## src/rtl/tdc_pkg.sv

```systemverilog
// Shared types and helpers for the TDC Hamming-weight accumulator.
// The tdc_res_t container is sized for the widest supported configuration
// (HW_W up to HW_W_MAX, LOG2_WIN up to LOG2_WIN_MAX); narrower builds
// zero-extend into it.
package tdc_pkg;

  localparam int unsigned HW_W_DEF     = 7;
  localparam int unsigned HW_W_MAX     = 16;
  localparam int unsigned LOG2_WIN_MAX = 8;
  localparam int unsigned SUM_W_MAX    = HW_W_MAX + LOG2_WIN_MAX;

  // Window sum width: holds 2^log2_win * (2^hw_w - 1) without overflow.
  function automatic int unsigned sum_width(input int unsigned hw_w,
                                            input int unsigned log2_win);
    return hw_w + log2_win;
  endfunction

  // Samples per accumulation window.
  function automatic int unsigned win_len(input int unsigned log2_win);
    return 32'd1 << log2_win;
  endfunction

  typedef enum logic [0:0] {
    StIdle,
    StPresent
  } out_state_e;

  typedef struct packed {
    logic [SUM_W_MAX-1:0] sum;
    logic [HW_W_MAX-1:0]  min;
    logic [HW_W_MAX-1:0]  max;
  } tdc_res_t;

endpackage

```

## src/rtl/tdc_hw_accum_ch.sv

```systemverilog
// Per-channel window accumulator with a single-entry holding register.
// A completed window lands in the holding register and raises pend_o; if the
// previous result is still pending and not taken this cycle, the new result is
// dropped and the sticky ovf_o flag sets.
// Optional min/max tracking: TDC_ACCUM_MINMAX_EN.
module tdc_hw_acc_ch
  import tdc_pkg::*;
#(
  parameter int unsigned HW_W     = HW_W_DEF,
  parameter int unsigned LOG2_WIN = 4
) (
  input  logic            clk,
  input  logic            rst,
  input  logic            en_i,
  input  logic            clear_i,
  input  logic [HW_W-1:0] hw_i,
  input  logic            val_i,
  input  logic            take_i,
  output tdc_res_t        hold_o,
  output logic            pend_o,
  output logic            ovf_o
);

  localparam int unsigned SumW = sum_width(HW_W, LOG2_WIN);
  localparam logic [LOG2_WIN-1:0] LastCnt = LOG2_WIN'(win_len(LOG2_WIN) - 1);

  logic [SumW-1:0]     sum_q, sum_d, sum_new;
  logic [LOG2_WIN-1:0] cnt_q, cnt_d;
  logic [SumW-1:0]     hold_sum_q, hold_sum_d;
  logic                pend_q, pend_d;
  logic                ovf_q, ovf_d;
  logic                accept, last, load_hold;

  // Sample acceptance, window completion and holding-register load decision.
  always_comb begin
    accept    = en_i & val_i & ~clear_i;
    last      = accept && (cnt_q == LastCnt);
    sum_new   = sum_q + SumW'(hw_i);
    load_hold = last && (!pend_q || take_i);
  end

  // Running sum and sample counter; both restart on completion or clear.
  always_comb begin
    sum_d = sum_q;
    cnt_d = cnt_q;
    if (clear_i || last) begin
      sum_d = '0;
      cnt_d = '0;
    end else if (accept) begin
      sum_d = sum_new;
      cnt_d = cnt_q + 1'b1;
    end
  end

  // Holding register, pend and sticky overflow; a take frees the slot in the
  // same cycle a new result may reload it.
  always_comb begin
    hold_sum_d = hold_sum_q;
    pend_d     = pend_q;
    ovf_d      = ovf_q;
    if (clear_i) begin
      pend_d = 1'b0;
      ovf_d  = 1'b0;
    end else begin
      if (take_i) pend_d = 1'b0;
      if (load_hold) begin
        hold_sum_d = sum_new;
        pend_d     = 1'b1;
      end else if (last) begin
        ovf_d = 1'b1;
      end
    end
  end

  // Sum/count/holding state registers.
  always_ff @(posedge clk) begin
    if (rst) begin
      sum_q      <= '0;
      cnt_q      <= '0;
      hold_sum_q <= '0;
      pend_q     <= 1'b0;
      ovf_q      <= 1'b0;
    end else begin
      sum_q      <= sum_d;
      cnt_q      <= cnt_d;
      hold_sum_q <= hold_sum_d;
      pend_q     <= pend_d;
      ovf_q      <= ovf_d;
    end
  end

`ifdef TDC_ACCUM_MINMAX_EN
  logic [HW_W-1:0] min_q, min_d, max_q, max_d, min_new, max_new;
  logic [HW_W-1:0] hold_min_q, hold_min_d, hold_max_q, hold_max_d;

  // First sample of a window loads min/max directly.
  always_comb begin
    min_new    = ((cnt_q == '0) || (hw_i < min_q)) ? hw_i : min_q;
    max_new    = ((cnt_q == '0) || (hw_i > max_q)) ? hw_i : max_q;
    min_d      = min_q;
    max_d      = max_q;
    hold_min_d = hold_min_q;
    hold_max_d = hold_max_q;
    if (accept && !last) begin
      min_d = min_new;
      max_d = max_new;
    end
    if (load_hold) begin
      hold_min_d = min_new;
      hold_max_d = max_new;
    end
  end

  // Min/max running and holding registers.
  always_ff @(posedge clk) begin
    if (rst) begin
      min_q      <= '0;
      max_q      <= '0;
      hold_min_q <= '0;
      hold_max_q <= '0;
    end else begin
      min_q      <= min_d;
      max_q      <= max_d;
      hold_min_q <= hold_min_d;
      hold_max_q <= hold_max_d;
    end
  end
`endif

  // Pack the held result into the shared container.
  always_comb begin
    hold_o     = '0;
    hold_o.sum = SUM_W_MAX'(hold_sum_q);
`ifdef TDC_ACCUM_MINMAX_EN
    hold_o.min = HW_W_MAX'(hold_min_q);
    hold_o.max = HW_W_MAX'(hold_max_q);
`endif
  end

  assign pend_o = pend_q;
  assign ovf_o  = ovf_q;

endmodule

```

## src/rtl/tdc_hw_accum.sv

```systemverilog
// Multi-channel TDC Hamming-weight post-processor: per-channel window
// accumulators feeding a round-robin arbiter and a valid/ready result port.
// Optional min/max tracking: TDC_ACCUM_MINMAX_EN.
module tdc_hw_accum
  import tdc_pkg::*;
#(
  parameter int unsigned N_CH     = 2,
  parameter int unsigned HW_W     = HW_W_DEF,
  parameter int unsigned LOG2_WIN = 4,
  localparam int unsigned ChW     = (N_CH > 1) ? $clog2(N_CH) : 1,
  localparam int unsigned SumW    = HW_W + LOG2_WIN
) (
  input  logic                 clk,
  input  logic                 rst,
  input  logic                 en,
  input  logic                 clear,
  input  logic [N_CH*HW_W-1:0] hw_in,
  input  logic [N_CH-1:0]      val_in,
  output logic                 res_valid,
  input  logic                 res_ready,
  output logic [ChW-1:0]       res_ch,
  output logic [SumW-1:0]      res_sum,
  output logic [HW_W-1:0]      res_mean,
  output logic [HW_W-1:0]      res_min,
  output logic [HW_W-1:0]      res_max,
  output logic [N_CH-1:0]      ovf
);

  tdc_res_t        hold [N_CH];
  logic [N_CH-1:0] pend;
  logic [N_CH-1:0] take;

  for (genvar c = 0; c < N_CH; c++) begin : gen_ch
    tdc_hw_acc_ch #(
      .HW_W    (HW_W),
      .LOG2_WIN(LOG2_WIN)
    ) u_ch (
      .clk    (clk),
      .rst    (rst),
      .en_i   (en),
      .clear_i(clear),
      .hw_i   (hw_in[c*HW_W +: HW_W]),
      .val_i  (val_in[c]),
      .take_i (take[c]),
      .hold_o (hold[c]),
      .pend_o (pend[c]),
      .ovf_o  (ovf[c])
    );
  end

  out_state_e     state_q, state_d;
  logic [ChW-1:0] ptr_q, ptr_d;
  logic           valid_q, valid_d;
  logic [ChW-1:0] ch_q, ch_d;
  logic [SumW-1:0] sum_q, sum_d;
  logic           arb_found;
  logic [ChW-1:0] arb_sel, arb_idx;
  logic           unused_hold;

  // Round-robin pick: first pending channel at or after ptr, cyclically.
  always_comb begin
    arb_found = 1'b0;
    arb_sel   = '0;
    arb_idx   = '0;
    for (int unsigned i = 0; i < N_CH; i++) begin
      arb_idx = ChW'((32'(ptr_q) + i) % N_CH);
      if (!arb_found && pend[arb_idx]) begin
        arb_found = 1'b1;
        arb_sel   = arb_idx;
      end
    end
  end

  // Output FSM: IDLE loads a pending result, PRESENT holds it until accepted.
  always_comb begin
    state_d = state_q;
    ptr_d   = ptr_q;
    valid_d = valid_q;
    ch_d    = ch_q;
    sum_d   = sum_q;
    take    = '0;
    unique case (state_q)
      StIdle: begin
        if (arb_found) begin
          take[arb_sel] = 1'b1;
          valid_d       = 1'b1;
          ch_d          = arb_sel;
          sum_d         = hold[arb_sel].sum[SumW-1:0];
          state_d       = StPresent;
        end
      end
      StPresent: begin
        if (res_ready) begin
          valid_d = 1'b0;
          ptr_d   = (32'(ch_q) == N_CH - 1) ? '0 : ch_q + 1'b1;
          state_d = StIdle;
        end
      end
      default: state_d = StIdle;
    endcase
  end

  // FSM, pointer and output registers.
  always_ff @(posedge clk) begin
    if (rst) begin
      state_q <= StIdle;
      ptr_q   <= '0;
      valid_q <= 1'b0;
      ch_q    <= '0;
      sum_q   <= '0;
    end else begin
      state_q <= state_d;
      ptr_q   <= ptr_d;
      valid_q <= valid_d;
      ch_q    <= ch_d;
      sum_q   <= sum_d;
    end
  end

`ifdef TDC_ACCUM_MINMAX_EN
  logic [HW_W-1:0] min_q, min_d, max_q, max_d;

  // Min/max output registers load alongside the sum.
  always_comb begin
    min_d = min_q;
    max_d = max_q;
    if (state_q == StIdle && arb_found) begin
      min_d = hold[arb_sel].min[HW_W-1:0];
      max_d = hold[arb_sel].max[HW_W-1:0];
    end
  end

  // Min/max output registers.
  always_ff @(posedge clk) begin
    if (rst) begin
      min_q <= '0;
      max_q <= '0;
    end else begin
      min_q <= min_d;
      max_q <= max_d;
    end
  end

  assign res_min = min_q;
  assign res_max = max_q;
`else
  assign res_min = '0;
  assign res_max = '0;
`endif

  // Upper container bits are zero for narrow builds; fold them away.
  always_comb begin
    unused_hold = 1'b0;
    for (int c = 0; c < N_CH; c++) unused_hold = unused_hold ^ (^hold[c]);
  end

  assign res_valid = valid_q;
  assign res_ch    = ch_q;
  assign res_sum   = sum_q;
  assign res_mean  = sum_q[SumW-1:LOG2_WIN];

endmodule

```

## config.mk

```make
export PLATFORM = ihp-sg13g2
export DESIGN_NAME = tdc_hw_accum
export DESIGN_NICKNAME = d
export VERILOG_FILES = /design/src/rtl/tdc_pkg.sv /design/src/rtl/tdc_hw_accum_ch.sv /design/src/rtl/tdc_hw_accum.sv
export SDC_FILE = /design/constraint.sdc
export NUM_CORES = 1
export LEC_CHECK = 0
export BUFFER_PORTS_ARGS = -buffer_cell sg13g2_buf_2
export CORE_MARGIN = 35
export CORE_UTILIZATION = 35
export CTS_CLUSTER_SIZE = 7
export DETAILED_ROUTE_END_ITERATION = 10
export PLACE_DENSITY_LB_ADDON = 0.12
export SLEW_MARGIN = 20
export SYNTH_ARGS = -nofsm -noshare
export SYNTH_HDL_FRONTEND = slang
export SYNTH_SLANG_ARGS = --single-unit
```

## constraint.sdc

```tcl
create_clock -name clk -period 1.7 [get_ports clk]
set_clock_uncertainty 0.2 [all_clocks]
set_input_delay 0.085 -clock clk [delete_from_list [all_inputs] [get_ports clk]]
set_output_delay 0.085 -clock clk [all_outputs]
set_load 0.01 [all_outputs]
```

==> results of run 1 <==
-- power by group through the flow --
stage	Combinational [mW]	Sequential, mW	Clock [mW]
finish	0.171	2.27	2.02
global route	0.191	2.27	2.14
CTS	0.164	2.27	2.06
detailed placement	0.139	2.29	0
global placement	0.137	2.29	0
floorplan	0.105	2.29	0
-- repair_timing --
item	in CTS	in global routing
gates resized for setup	0	5
hold buffers	20	0
hold endpoints to repair	36	0
endpoints found under the setup margin	0	14
setup buffers	0	5
-- registers in the layout, indices dropped and copies added (netlist names) --
name,flops
gen_ch.u_ch.sum_q,22
state_q,1
res_valid,1
gen_ch.u_ch.hold_sum_q,22
res_sum,11
gen_ch.u_ch.cnt_q,8
res_ch,1
gen_ch.u_ch.pend_o,2
gen_ch.u_ch.ovf_o,2
ptr_q,1
-- cell type report --
| class | instances | area [µm²] |
|---|---|---|
| fillers | 1227 | 11000 |
| multi-input cells | 353 | 3530 |
| flip-flops and latches | 71 | 3480 |
| repair buffers | 89 | 909 |
| clock buffers | 17 | 749 |
| tie cells | 85 | 617 |
| inverters | 12 | 65.3 |
| clock inverters | 9 | 49.0 |
-- metal layers --
metal	wire, µm	up-vias
Metal4	204	0
Metal5	0	-
Metal1	-	1849
Metal2	7630	1482
Metal3	6690	34
-- per-stage QoR --
stage	worst slack [ns]	util, %
after floorplan	0.183	-
after global placement	0.105	40.2
after detailed placement	0.0479	40.2
after CTS	0.0437	45.7
after global routing	-0.0587	46.0
final	0.0246	46.0
-- logic make-up after synthesis --
family | count (synthesis)
multiplexers | 13
other | 2
AND/OR/NAND/NOR | 218
flip-flops | 71
XOR/XNOR | 49
AO/OA/AOI/OAI | 73
buffers and inverters | 67
-- how the worst max path moves through the flow --
stage	endpoint	slack (ns)	depth (start not counted)
floorplan	gen_ch[1].u_ch.sum_q[10]$_SDFFE_PP0P_	0.18	7
global placement	gen_ch[1].u_ch.sum_q[10]$_SDFFE_PP0P_	0.10	7
detailed placement	gen_ch[1].u_ch.hold_sum_q[6]$_SDFFE_PP0P_	0.05	7
CTS	gen_ch[1].u_ch.hold_sum_q[6]$_SDFFE_PP0P_	0.04	7
global route	gen_ch[1].u_ch.hold_sum_q[8]$_SDFFE_PP0P_	-0.06	9
finish	gen_ch[1].u_ch.sum_q[10]$_SDFFE_PP0P_	0.02	11
-- tightest hold or removal path: stages --
cell	delay, ns
buf_2	0.07
inv_1	0.04
o21ai_1	0.07
nor2b_1	0.10
nand2_1	0.05
xor2_1	0.07
nor2_1	0.03
-- Yosys cell counts, drive strengths merged --
cell    number  share of area [%]
a21o         3               0.51
a21oi       31                3.8
a221oi       8                1.6
a22oi        5               0.72
and2        13                1.6
and3         4               0.68
buf         55                5.7
dfrbpq      71                 46
inv         12               0.87
mux2        13                3.2
nand2       42                4.1
nand2b      13                1.6
nand3        6               0.73
nand3b       4               0.68
nand4        1               0.15
nor2        87                8.4
nor2b        7               0.85
nor3        25                3.2
nor4         2               0.44
o21ai       26                3.2
or2          8               0.97
or3          5               0.85
or4          1               0.19
tiehi        1              0.097
tielo        1              0.097
xnor2       32                6.2
xor2        17                3.3
==> impl_metrics.env, run 1 <==
export IMPL_grtUsageTotal_pct=4.15
export IMPL_synth_comb_area_leader="simple AND/OR/NAND/NOR gates"
export IMPL_p_leak_nw=739
export IMPL_cap_violations=0
export IMPL_power_mw=4.46
export IMPL_final_common_cell="nor2_1"
export IMPL_syn_to_final_growth_pct=25.5
export IMPL_crit_path_max_fanout=4
export IMPL_hold_depth=7
export IMPL_drc=0
export IMPL_max_slew_margin_pct=89.7
export IMPL_cp_data_arrival_time_ns=1.64
export IMPL_period_needed_ns=1.68
export IMPL_internal_power_mw=3.76
export IMPL_fmax_mhz=597
export IMPL_slew_viol_final=0
export IMPL_synth_cells=493
export IMPL_yosys_register_bits=71
export IMPL_drive_gt1_share_pct=11.0
export IMPL_hold_viol=0
export IMPL_avgSynthCellArea_um2=15.2
export IMPL_metal2_usage_pct=9.65
export IMPL_violations="max-fanout violations"
export IMPL_die_w_um=216
export IMPL_routabilityCongestion=0.520
export IMPL_setup_viol=0
export IMPL_cpMostUsedCell="or3_1"
export IMPL_via_per_inst=5.29
export IMPL_grt_use_metal4_pct=0
export IMPL_seqPwrFrac_pct=50.9
export IMPL_yosys_area_share_xor_xnor_pct=9.50
export IMPL_final_cell_mix="nor2_1, tiehi, dfrbpq_1"
export IMPL_antenna_cells=0
export IMPL_netlist_area_um2=7490
export IMPL_worst_slew_pin_slew_ns=0.258
export IMPL_ys_warn_count=1
export IMPL_hold_slack_ns=0.0683
export IMPL_clockBufferDepth=2
export IMPL_numClockSinks=71
export IMPL_portBuffers=42
export IMPL_tap_cells=0
export IMPL_antenna_found_initial=0
export IMPL_rsz0062_at_grt="true"
export IMPL_synthMuxAreaShare_pct=3.15
export IMPL_ant_nets=0
export IMPL_peakVddDrop_mv=25.7
export IMPL_cts_htree_levels=4
export IMPL_required_ns=1.67
export IMPL_dpl_cell_count=585
export IMPL_dr_first_iter_drc_count=109
export IMPL_layout_cells_non_filler=636
export IMPL_fp_dieArea_um2=46800
export IMPL_cp_top_family="buffers and inverters"
export IMPL_rrSetupSlack_ns=0.03
export IMPL_grt_pass1_vias=3507
export IMPL_worst_path_buf_inv=4
export IMPL_ys_types=31
export IMPL_wire_per_inst_um=22.8
export IMPL_r2r_start="gen_ch[1].u_ch.sum_q[1]$_SDFFE_PP0P_"
export IMPL_ys_seq_area_share_pct=46.5
export IMPL_core_area_um2=20400
export IMPL_fin_area_um2=9400
export IMPL_path_cells="dlygate4sd3_1 > buf_2 > a22oi_1 > buf_1 > or3_1 > a221oi_1 > buf_1 > or3_1 > a22oi_1 > or3_1 > a21oi_1"
export IMPL_initial_utilization_pct=36.7
export IMPL_cp_end_kind="flip-flop"
export IMPL_numCtsBuffers=17
export IMPL_nNetsFinal=650
export IMPL_vias=3365
export IMPL_power_frac_clock_pct=45.2
export IMPL_grt_max_degree=17
export IMPL_routed_wl_um=14500
export IMPL_die_y_um=216
export IMPL_r2r_cells=9
export IMPL_fin_crit_sh_pct=98.6
export IMPL_worstSetupStartpoint="hw_in[7]"
export IMPL_drt_pass1_iterations=4
export IMPL_clk_latency_ns=0.30
export IMPL_fp_row_count=37
export IMPL_cts_root_buf="buf_8"
export IMPL_grt_pass1_wl_um=22400
export IMPL_setup_tns_ns=0
export IMPL_design_portCount=57
export IMPL_grt_ovfl_total=0
export IMPL_hold_path_class="input port to flip-flop"
export IMPL_top_usage_layer="Metal2"
export IMPL_synthSimpleGateAreaFrac_pct=24.4
export IMPL_cts_tree="built"
export IMPL_outcome="finished with violations"
export IMPL_cp_start_kind="input port"
export IMPL_switching_power_uw=703
export IMPL_r2r_end="gen_ch[1].u_ch.sum_q[10]$_SDFFE_PP0P_"
export IMPL_dp_hpwl_um=11500
export IMPL_combPwrFrac_pct=3.8
export IMPL_cpPeakStageDelay_ns=0.34
export IMPL_cellPowerDensity_nw_per_um2=475
export IMPL_hold_end="gen_ch[0].u_ch.sum_q[2]$_SDFFE_PP0P_"
export IMPL_drv_fanout=1
export IMPL_swShare_pct=15.7
export IMPL_hp_start="hw_in[2]"
export IMPL_placed_cell_area_um2=8200
export IMPL_clkTransAtPathRegs_ns=0.03
export IMPL_globalRoutemetal3Util_pct=7.17
export IMPL_synth_compound_area_share_pct=9.69
export IMPL_critPathSlowestCell="dlygate4sd3_1"
export IMPL_worstSetupPathType="input port to flip-flop"
No activity file was read; power rests on OpenSTA's default activity.
==> inputs of run 2 (changes only) <==
--- a/config.mk
+++ b/config.mk
@@ -10,7 +10,9 @@
 export CORE_UTILIZATION = 35
 export CTS_CLUSTER_SIZE = 7
 export DETAILED_ROUTE_END_ITERATION = 10
+export GPL_ROUTABILITY_DRIVEN = 0
 export PLACE_DENSITY_LB_ADDON = 0.12
+export SETUP_SLACK_MARGIN = 0.5
 export SLEW_MARGIN = 20
 export SYNTH_ARGS = -nofsm -noshare
 export SYNTH_HDL_FRONTEND = slang
==> constraint.sdc (replaced) <==
create_clock -name clk -period 1.9 [get_ports clk]
set_clock_uncertainty 0.2 [all_clocks]
set_input_delay 0.095 -clock clk [delete_from_list [all_inputs] [get_ports clk]]
set_output_delay 0.095 -clock clk [all_outputs]
set_load 0.01 [all_outputs]
==> impl_metrics.env, run 2 (synthesis results as in run 1) <==
export IMPL_final_common_cell="nor2_1"
export IMPL_cpPeakStageDelay_ns=0.26
export IMPL_initial_utilization_pct=36.7
export IMPL_dpl_cell_count=583
export IMPL_cp_end_kind="flip-flop"
export IMPL_grt_max_degree=17
export IMPL_path_cells="a22oi_1 > or3_1 > a221oi_1 > buf_2 > nor4_2 > nor3_2 > xnor2_1 > a21oi_1"
export IMPL_die_y_um=216
export IMPL_cap_violations=0
export IMPL_worst_path_buf_inv=1
export IMPL_core_area_um2=20400
export IMPL_dr_first_iter_drc_count=88
export IMPL_combPwrFrac_pct=3.9
export IMPL_grt_pass1_wl_um=23300
export IMPL_hold_path_class="input port to flip-flop"
export IMPL_dp_hpwl_um=11300
export IMPL_seqPwrFrac_pct=50.1
export IMPL_ant_nets=0
export IMPL_clkTransAtPathRegs_ns=0.03
export IMPL_worstSetupStartpoint="gen_ch[1].u_ch.sum_q[1]$_SDFFE_PP0P_"
export IMPL_tap_cells=0
export IMPL_hold_viol=0
export IMPL_switching_power_uw=657
export IMPL_hold_depth=4
export IMPL_cts_tree="built"
export IMPL_cts_root_buf="buf_8"
export IMPL_wl_metal3_um=6630
export IMPL_r2r_start="gen_ch[1].u_ch.sum_q[1]$_SDFFE_PP0P_"
export IMPL_num_fill_cells=1258
export IMPL_outcome="finished with violations"
export IMPL_layout_cells_non_filler=669
export IMPL_p_leak_nw=709
export IMPL_worst_slew_pin_slew_ns=0.280
export IMPL_cts_htree_levels=4
export IMPL_worstSetupPathDepth=8
export IMPL_fp_dieArea_um2=46800
export IMPL_fp_row_count=37
export IMPL_syn_to_final_growth_pct=30.3
export IMPL_die_w_um=216
export IMPL_slew_viol_final=0
export IMPL_violations="max-fanout violations"
export IMPL_cellPowerDensity_nw_per_um2=416
export IMPL_setup_tns_ns=0
export IMPL_cp_top_family="simple AND/OR/NAND/NOR gates"
export IMPL_hp_start="clear"
export IMPL_period_needed_ns=1.52
export IMPL_grtUsageTotal_pct=4.29
export IMPL_rrSetupSlack_ns=0.38
export IMPL_swShare_pct=16.2
export IMPL_cp_start_kind="flip-flop"
export IMPL_routed_wl_um=15100
export IMPL_numCtsBuffers=17
export IMPL_r2r_cells=8
export IMPL_antenna_cells=0
export IMPL_crit_path_max_fanout=4
export IMPL_critPathSlowestCell="nor4_2"
export IMPL_drv_fanout=1
export IMPL_wire_per_inst_um=22.5
export IMPL_fin_crit_sh_pct=80.2
export IMPL_final_cell_mix="nor2_1, tiehi, dfrbpq_1"
export IMPL_rsz0062_at_grt="true"
export IMPL_antenna_found_initial=0
export IMPL_drc=0
export IMPL_clockBufferDepth=2
export IMPL_clk_latency_ns=0.30
export IMPL_wl_metal2_um=8340
export IMPL_peakVddDrop_mv=6.64
export IMPL_cp_data_arrival_time_ns=1.50
export IMPL_nNetsFinal=677
export IMPL_vias=3460
export IMPL_drt_pass1_iterations=4
export IMPL_setup_viol=0
export IMPL_required_ns=1.88
export IMPL_hold_slack_ns=0.0253
export IMPL_numClockSinks=71
export IMPL_power_frac_clock_pct=46.0
export IMPL_fmax_mhz=656
export IMPL_grt_pass1_vias=3576
export IMPL_max_slew_margin_pct=88.8
export IMPL_wl_metal4_um=112
export IMPL_worstSetupPathType="flip-flop to flip-flop"
export IMPL_via_per_inst=5.17
export IMPL_design_portCount=57
export IMPL_drive_gt1_share_pct=15.2
export IMPL_internal_power_mw=3.40
export IMPL_portBuffers=42
export IMPL_grt_ovfl_total=0
## run 2: cell count changes in the layout (fill, tap and decap cells not counted), sizes merged
cell and change:
buf +33
## run 2: stage by stage
stage	utilization [%]	area [µm²]	setup slack, ns	power (mW)
4_1_cts	47.2	9640	0.375	4.09
6_report	47.8	9750	0.376	4.06
3_3_place_gp	40.2	8210	0.316	2.18
5_1_grt	47.8	9750	0.245	4.18
2_1_floorplan	-	8110	0.416	2.15
3_5_place_dp	40.2	8210	0.298	2.18
## run 2: layout make-up
| type | instances | area (µm²) | share of cell area, % |
|---|---|---|---|
| Clock buffer | 23 | 793 | 8.13 |
| Multi-Input combinational cell | 353 | 3610 | 37.0 |
| Timing Repair Buffer | 116 | 1130 | 11.6 |
| Inverter | 12 | 65.3 | 0.670 |
| Tie cell | 85 | 617 | 6.32 |
| Clock inverter | 9 | 49.0 | 0.502 |
| Sequential cell | 71 | 3490 | 35.8 |
## run 2: metal layers
metal   part of all wire (%)  global-route usage [%]
Metal3                    44                    7.17
Metal4                  0.74                       0
Metal2                    55                    10.3
Metal5                     0                       0
## run 2: final timing paths
check | endpoint
worst min-delay path | gen_ch[1].u_ch.pend_o$_SDFFE_PP0P_
worst max register to register | gen_ch[1].u_ch.hold_sum_q[8]$_SDFFE_PP0P_
worst min register to register | gen_ch[1].u_ch.ovf_o$_SDFFE_PP0P_
worst max-delay path | gen_ch[1].u_ch.hold_sum_q[8]$_SDFFE_PP0P_
## run 2: power by group through the flow
stage / clock [mW] / combinational, mW / sequential, mW
after floorplan: 0 / 0.0940 / 2.05
after global placement: 0 / 0.123 / 2.05
after detailed placement: 0 / 0.124 / 2.05
after CTS: 1.90 / 0.153 / 2.03
after global routing: 1.96 / 0.179 / 2.03
final: 1.87 / 0.160 / 2.04
## run 2: what timing repair did
action | CTS | global route
pin swaps | 38 | 29
hold buffers | 20 | 0
resized for setup | 15 | 11
setup buffers | 25 | 9
setup endpoints to repair | 34 | 38
hold endpoints to repair | 28 | 0
## run 2: worst reg2reg max path: cells and delay by family (launching register included)
| family | cells | stage delay [ns] |
|---|---|---|
| compound gates | 3 | 0.29 |
| flops | 1 | 0.19 |
| xor+xnor | 1 | 0.13 |
| buf+inv | 1 | 0.11 |
| simple gates | 3 | 0.48 |
==> inputs of run 3 (changes only) <==
==> constraint.sdc (replaced) <==
create_clock -name clk -period 1.48 [get_ports clk]
set_clock_uncertainty 0.2 [all_clocks]
set_input_delay 0.074 -clock clk [delete_from_list [all_inputs] [get_ports clk]]
set_output_delay 0.074 -clock clk [all_outputs]
set_load 0.01 [all_outputs]
==> impl_metrics.env, run 3 (synthesis results as in run 1) <==
export IMPL_cp_start_kind="flip-flop"
export IMPL_worst_slew_pin_slew_ns=0.288
export IMPL_final_common_cell="buf_1"
export IMPL_antenna_cells=0
export IMPL_nNetsFinal=733
export IMPL_drc=0
export IMPL_hold_depth=3
export IMPL_path_cells="a22oi_1 > buf_1 > or3_1 > a221oi_1 > buf_2 > o21ai_1 > buf_2 > buf_1 > xnor2_1 > a21oi_1"
export IMPL_syn_to_final_growth_pct=42.9
export IMPL_max_slew_margin_pct=88.5
export IMPL_peakVddDrop_mv=14.6
export IMPL_hold_path_class="input port to flip-flop"
export IMPL_critPathSlowestCell="dfrbpq_2"
export IMPL_p_leak_nw=669
export IMPL_wl_metal2_um=8960
export IMPL_wl_metal4_um=376
export IMPL_r2r_cells=10
export IMPL_r2r_start="gen_ch[0].u_ch.sum_q[0]$_SDFFE_PP0P_"
export IMPL_violations="negative hold slack, max-fanout violations, negative setup slack"
export IMPL_cpPeakStageDelay_ns=0.19
export IMPL_final_cell_mix="buf_1, tiehi, buf_2"
export IMPL_core_area_um2=20400
export IMPL_cellPowerDensity_nw_per_um2=489
export IMPL_ant_nets=0
export IMPL_grt_max_degree=17
export IMPL_cp_end_kind="flip-flop"
export IMPL_drive_gt1_share_pct=27.9
export IMPL_antenna_found_initial=0
export IMPL_cts_root_buf="buf_8"
export IMPL_routed_wl_um=16500
export IMPL_fin_crit_sh_pct=106
export IMPL_grt_pass1_wl_um=25100
export IMPL_crit_path_max_fanout=4
export IMPL_fp_dieArea_um2=46800
export IMPL_hold_end="gen_ch[1].u_ch.pend_o$_SDFFE_PP0P_"
export IMPL_drt_pass1_iterations=4
export IMPL_numCtsBuffers=17
export IMPL_outcome="finished with violations"
export IMPL_clkTransAtPathRegs_ns=0.03
export IMPL_period_needed_ns=1.57
export IMPL_fin_util_pct=52.4
export IMPL_cp_data_arrival_time_ns=1.54
export IMPL_dp_slack_ns=-0.0436
export IMPL_power_mw=5.23
export IMPL_vias=3715
export IMPL_die_y_um=216
export IMPL_required_ns=1.45
export IMPL_drv_fanout=1
export IMPL_fp_row_count=37
export IMPL_tap_cells=0
export IMPL_fin_ws_ns=-0.0914
export IMPL_die_w_um=216
export IMPL_initial_utilization_pct=36.7
export IMPL_hold_viol=8
export IMPL_rrSetupSlack_ns=-0.09
export IMPL_setup_viol=30
export IMPL_grt_ovfl_total=0
export IMPL_dp_hpwl_um=11700
export IMPL_rsz0062_at_grt="true"
export IMPL_via_per_inst=5.12
export IMPL_design_portCount=57
export IMPL_hp_start="clear"
export IMPL_grtUsageTotal_pct=4.59
export IMPL_worstSetupPathType="flip-flop to flip-flop"
export IMPL_cap_violations=0
export IMPL_cts_htree_levels=4
export IMPL_portBuffers=42
export IMPL_clk_latency_ns=0.30
export IMPL_top_layer_used="Metal4"
export IMPL_slew_viol_final=0
export IMPL_dr_first_iter_drc_count=134
export IMPL_wl_metal3_um=7120
export IMPL_hold_slack_ns=-0.123
export IMPL_clockBufferDepth=2
export IMPL_numClockSinks=71
export IMPL_fmax_mhz=636
export IMPL_cts_tree="built"
export IMPL_wire_per_inst_um=22.7
export IMPL_grt_pass1_vias=3901
export IMPL_r2r_end="gen_ch[0].u_ch.hold_sum_q[9]$_SDFFE_PP0P_"
==> run 3: changes by cell type in the layout (fill, tap and decap cells not counted), moves of 11 or more <==
cell | previous run | this run
buf_1 | 47 | 82
buf_2 | 54 | 66
nor2_1 | 83 | 57
nor3_1 | 17 | 6
buf_8 | 1 | 19
nor3_2 | 8 | 19
nor2_2 | 4 | 30
==> run 3: worst max-delay path: cells and delay by family (launching register included) <==
kind	cells	cell delay, ns
AO/OA/AOI/OAI	4	0.40
XOR/XNOR	1	0.09
buffers and inverters	4	0.41
flip-flops	1	0.19
AND/OR/NAND/NOR	1	0.15
==> run 3: layer usage <==
layer | track usage (%) | vias to the layer above
Metal5 | 0 | -
Metal2 | 11.2 | 1631
Metal4 | 0.0272 | 0
Metal3 | 7.55 | 61
Metal1 | - | 2023
==> run 3: stage by stage <==
stage,cell area (µm²),setup TNS (ns),cells,hold slack [ns]
floorplan,8310,-0.000125,576,-0.0350
global placement,8490,-0.0234,610,0.0424
finish,10700,-1.50,725,-0.123
detailed placement,8490,-0.118,610,0.0483
global route,10700,-4.88,725,-0.121
CTS,10300,-0.230,705,-0.0905
==> run 3: how the worst max path moves through the flow <==
| stage | slack (ns) | to | startpoint | depth (start not counted) |
|---|---|---|---|---|
| after global placement | -0.01 | gen_ch[1].u_ch.sum_q[10]$_SDFFE_PP0P_ | gen_ch[1].u_ch.sum_q[1]$_SDFFE_PP0P_ | 8 |
| after detailed placement | -0.04 | gen_ch[1].u_ch.sum_q[10]$_SDFFE_PP0P_ | gen_ch[1].u_ch.sum_q[1]$_SDFFE_PP0P_ | 8 |
| after global routing | -0.21 | gen_ch[1].u_ch.sum_q[7]$_SDFFE_PP0P_ | gen_ch[1].u_ch.sum_q[1]$_SDFFE_PP0P_ | 9 |
| after CTS | -0.06 | gen_ch[1].u_ch.sum_q[10]$_SDFFE_PP0P_ | gen_ch[1].u_ch.sum_q[1]$_SDFFE_PP0P_ | 8 |
| after floorplan | -0.0001 | gen_ch[1].u_ch.sum_q[10]$_SDFFE_PP0P_ | gen_ch[1].u_ch.sum_q[1]$_SDFFE_PP0P_ | 7 |
| final | -0.09 | gen_ch[0].u_ch.hold_sum_q[9]$_SDFFE_PP0P_ | gen_ch[0].u_ch.sum_q[0]$_SDFFE_PP0P_ | 10 |
==> run 3: final cells by class <==
cell class / instances / area, µm²
fillers: 1194 / 9710
inverters: 12 / 74.4
repair buffers: 172 / 1770
tie cells: 85 / 617
flip-flops and latches: 71 / 3500
clock inverters: 9 / 49.0
clock buffers: 23 / 793
multi-input cells: 353 / 3900
==> run 3: report_power, final <==
part           internal, mW  switching (mW)
logic                0.0883           0.135
clock network          1.68           0.715
registers              2.61         0.00412
total                  4.38           0.854
==> run 3: what timing repair did <==
| action | CTS | global route |
|---|---|---|
| hold endpoints to repair | 36 | 7 |
| endpoints found under the setup margin | 61 | 71 |
| gates resized for setup | 86 | 41 |
| pin swaps | 58 | 51 |
| setup buffers | 52 | 19 |
| hold buffers | 11 | 1 |
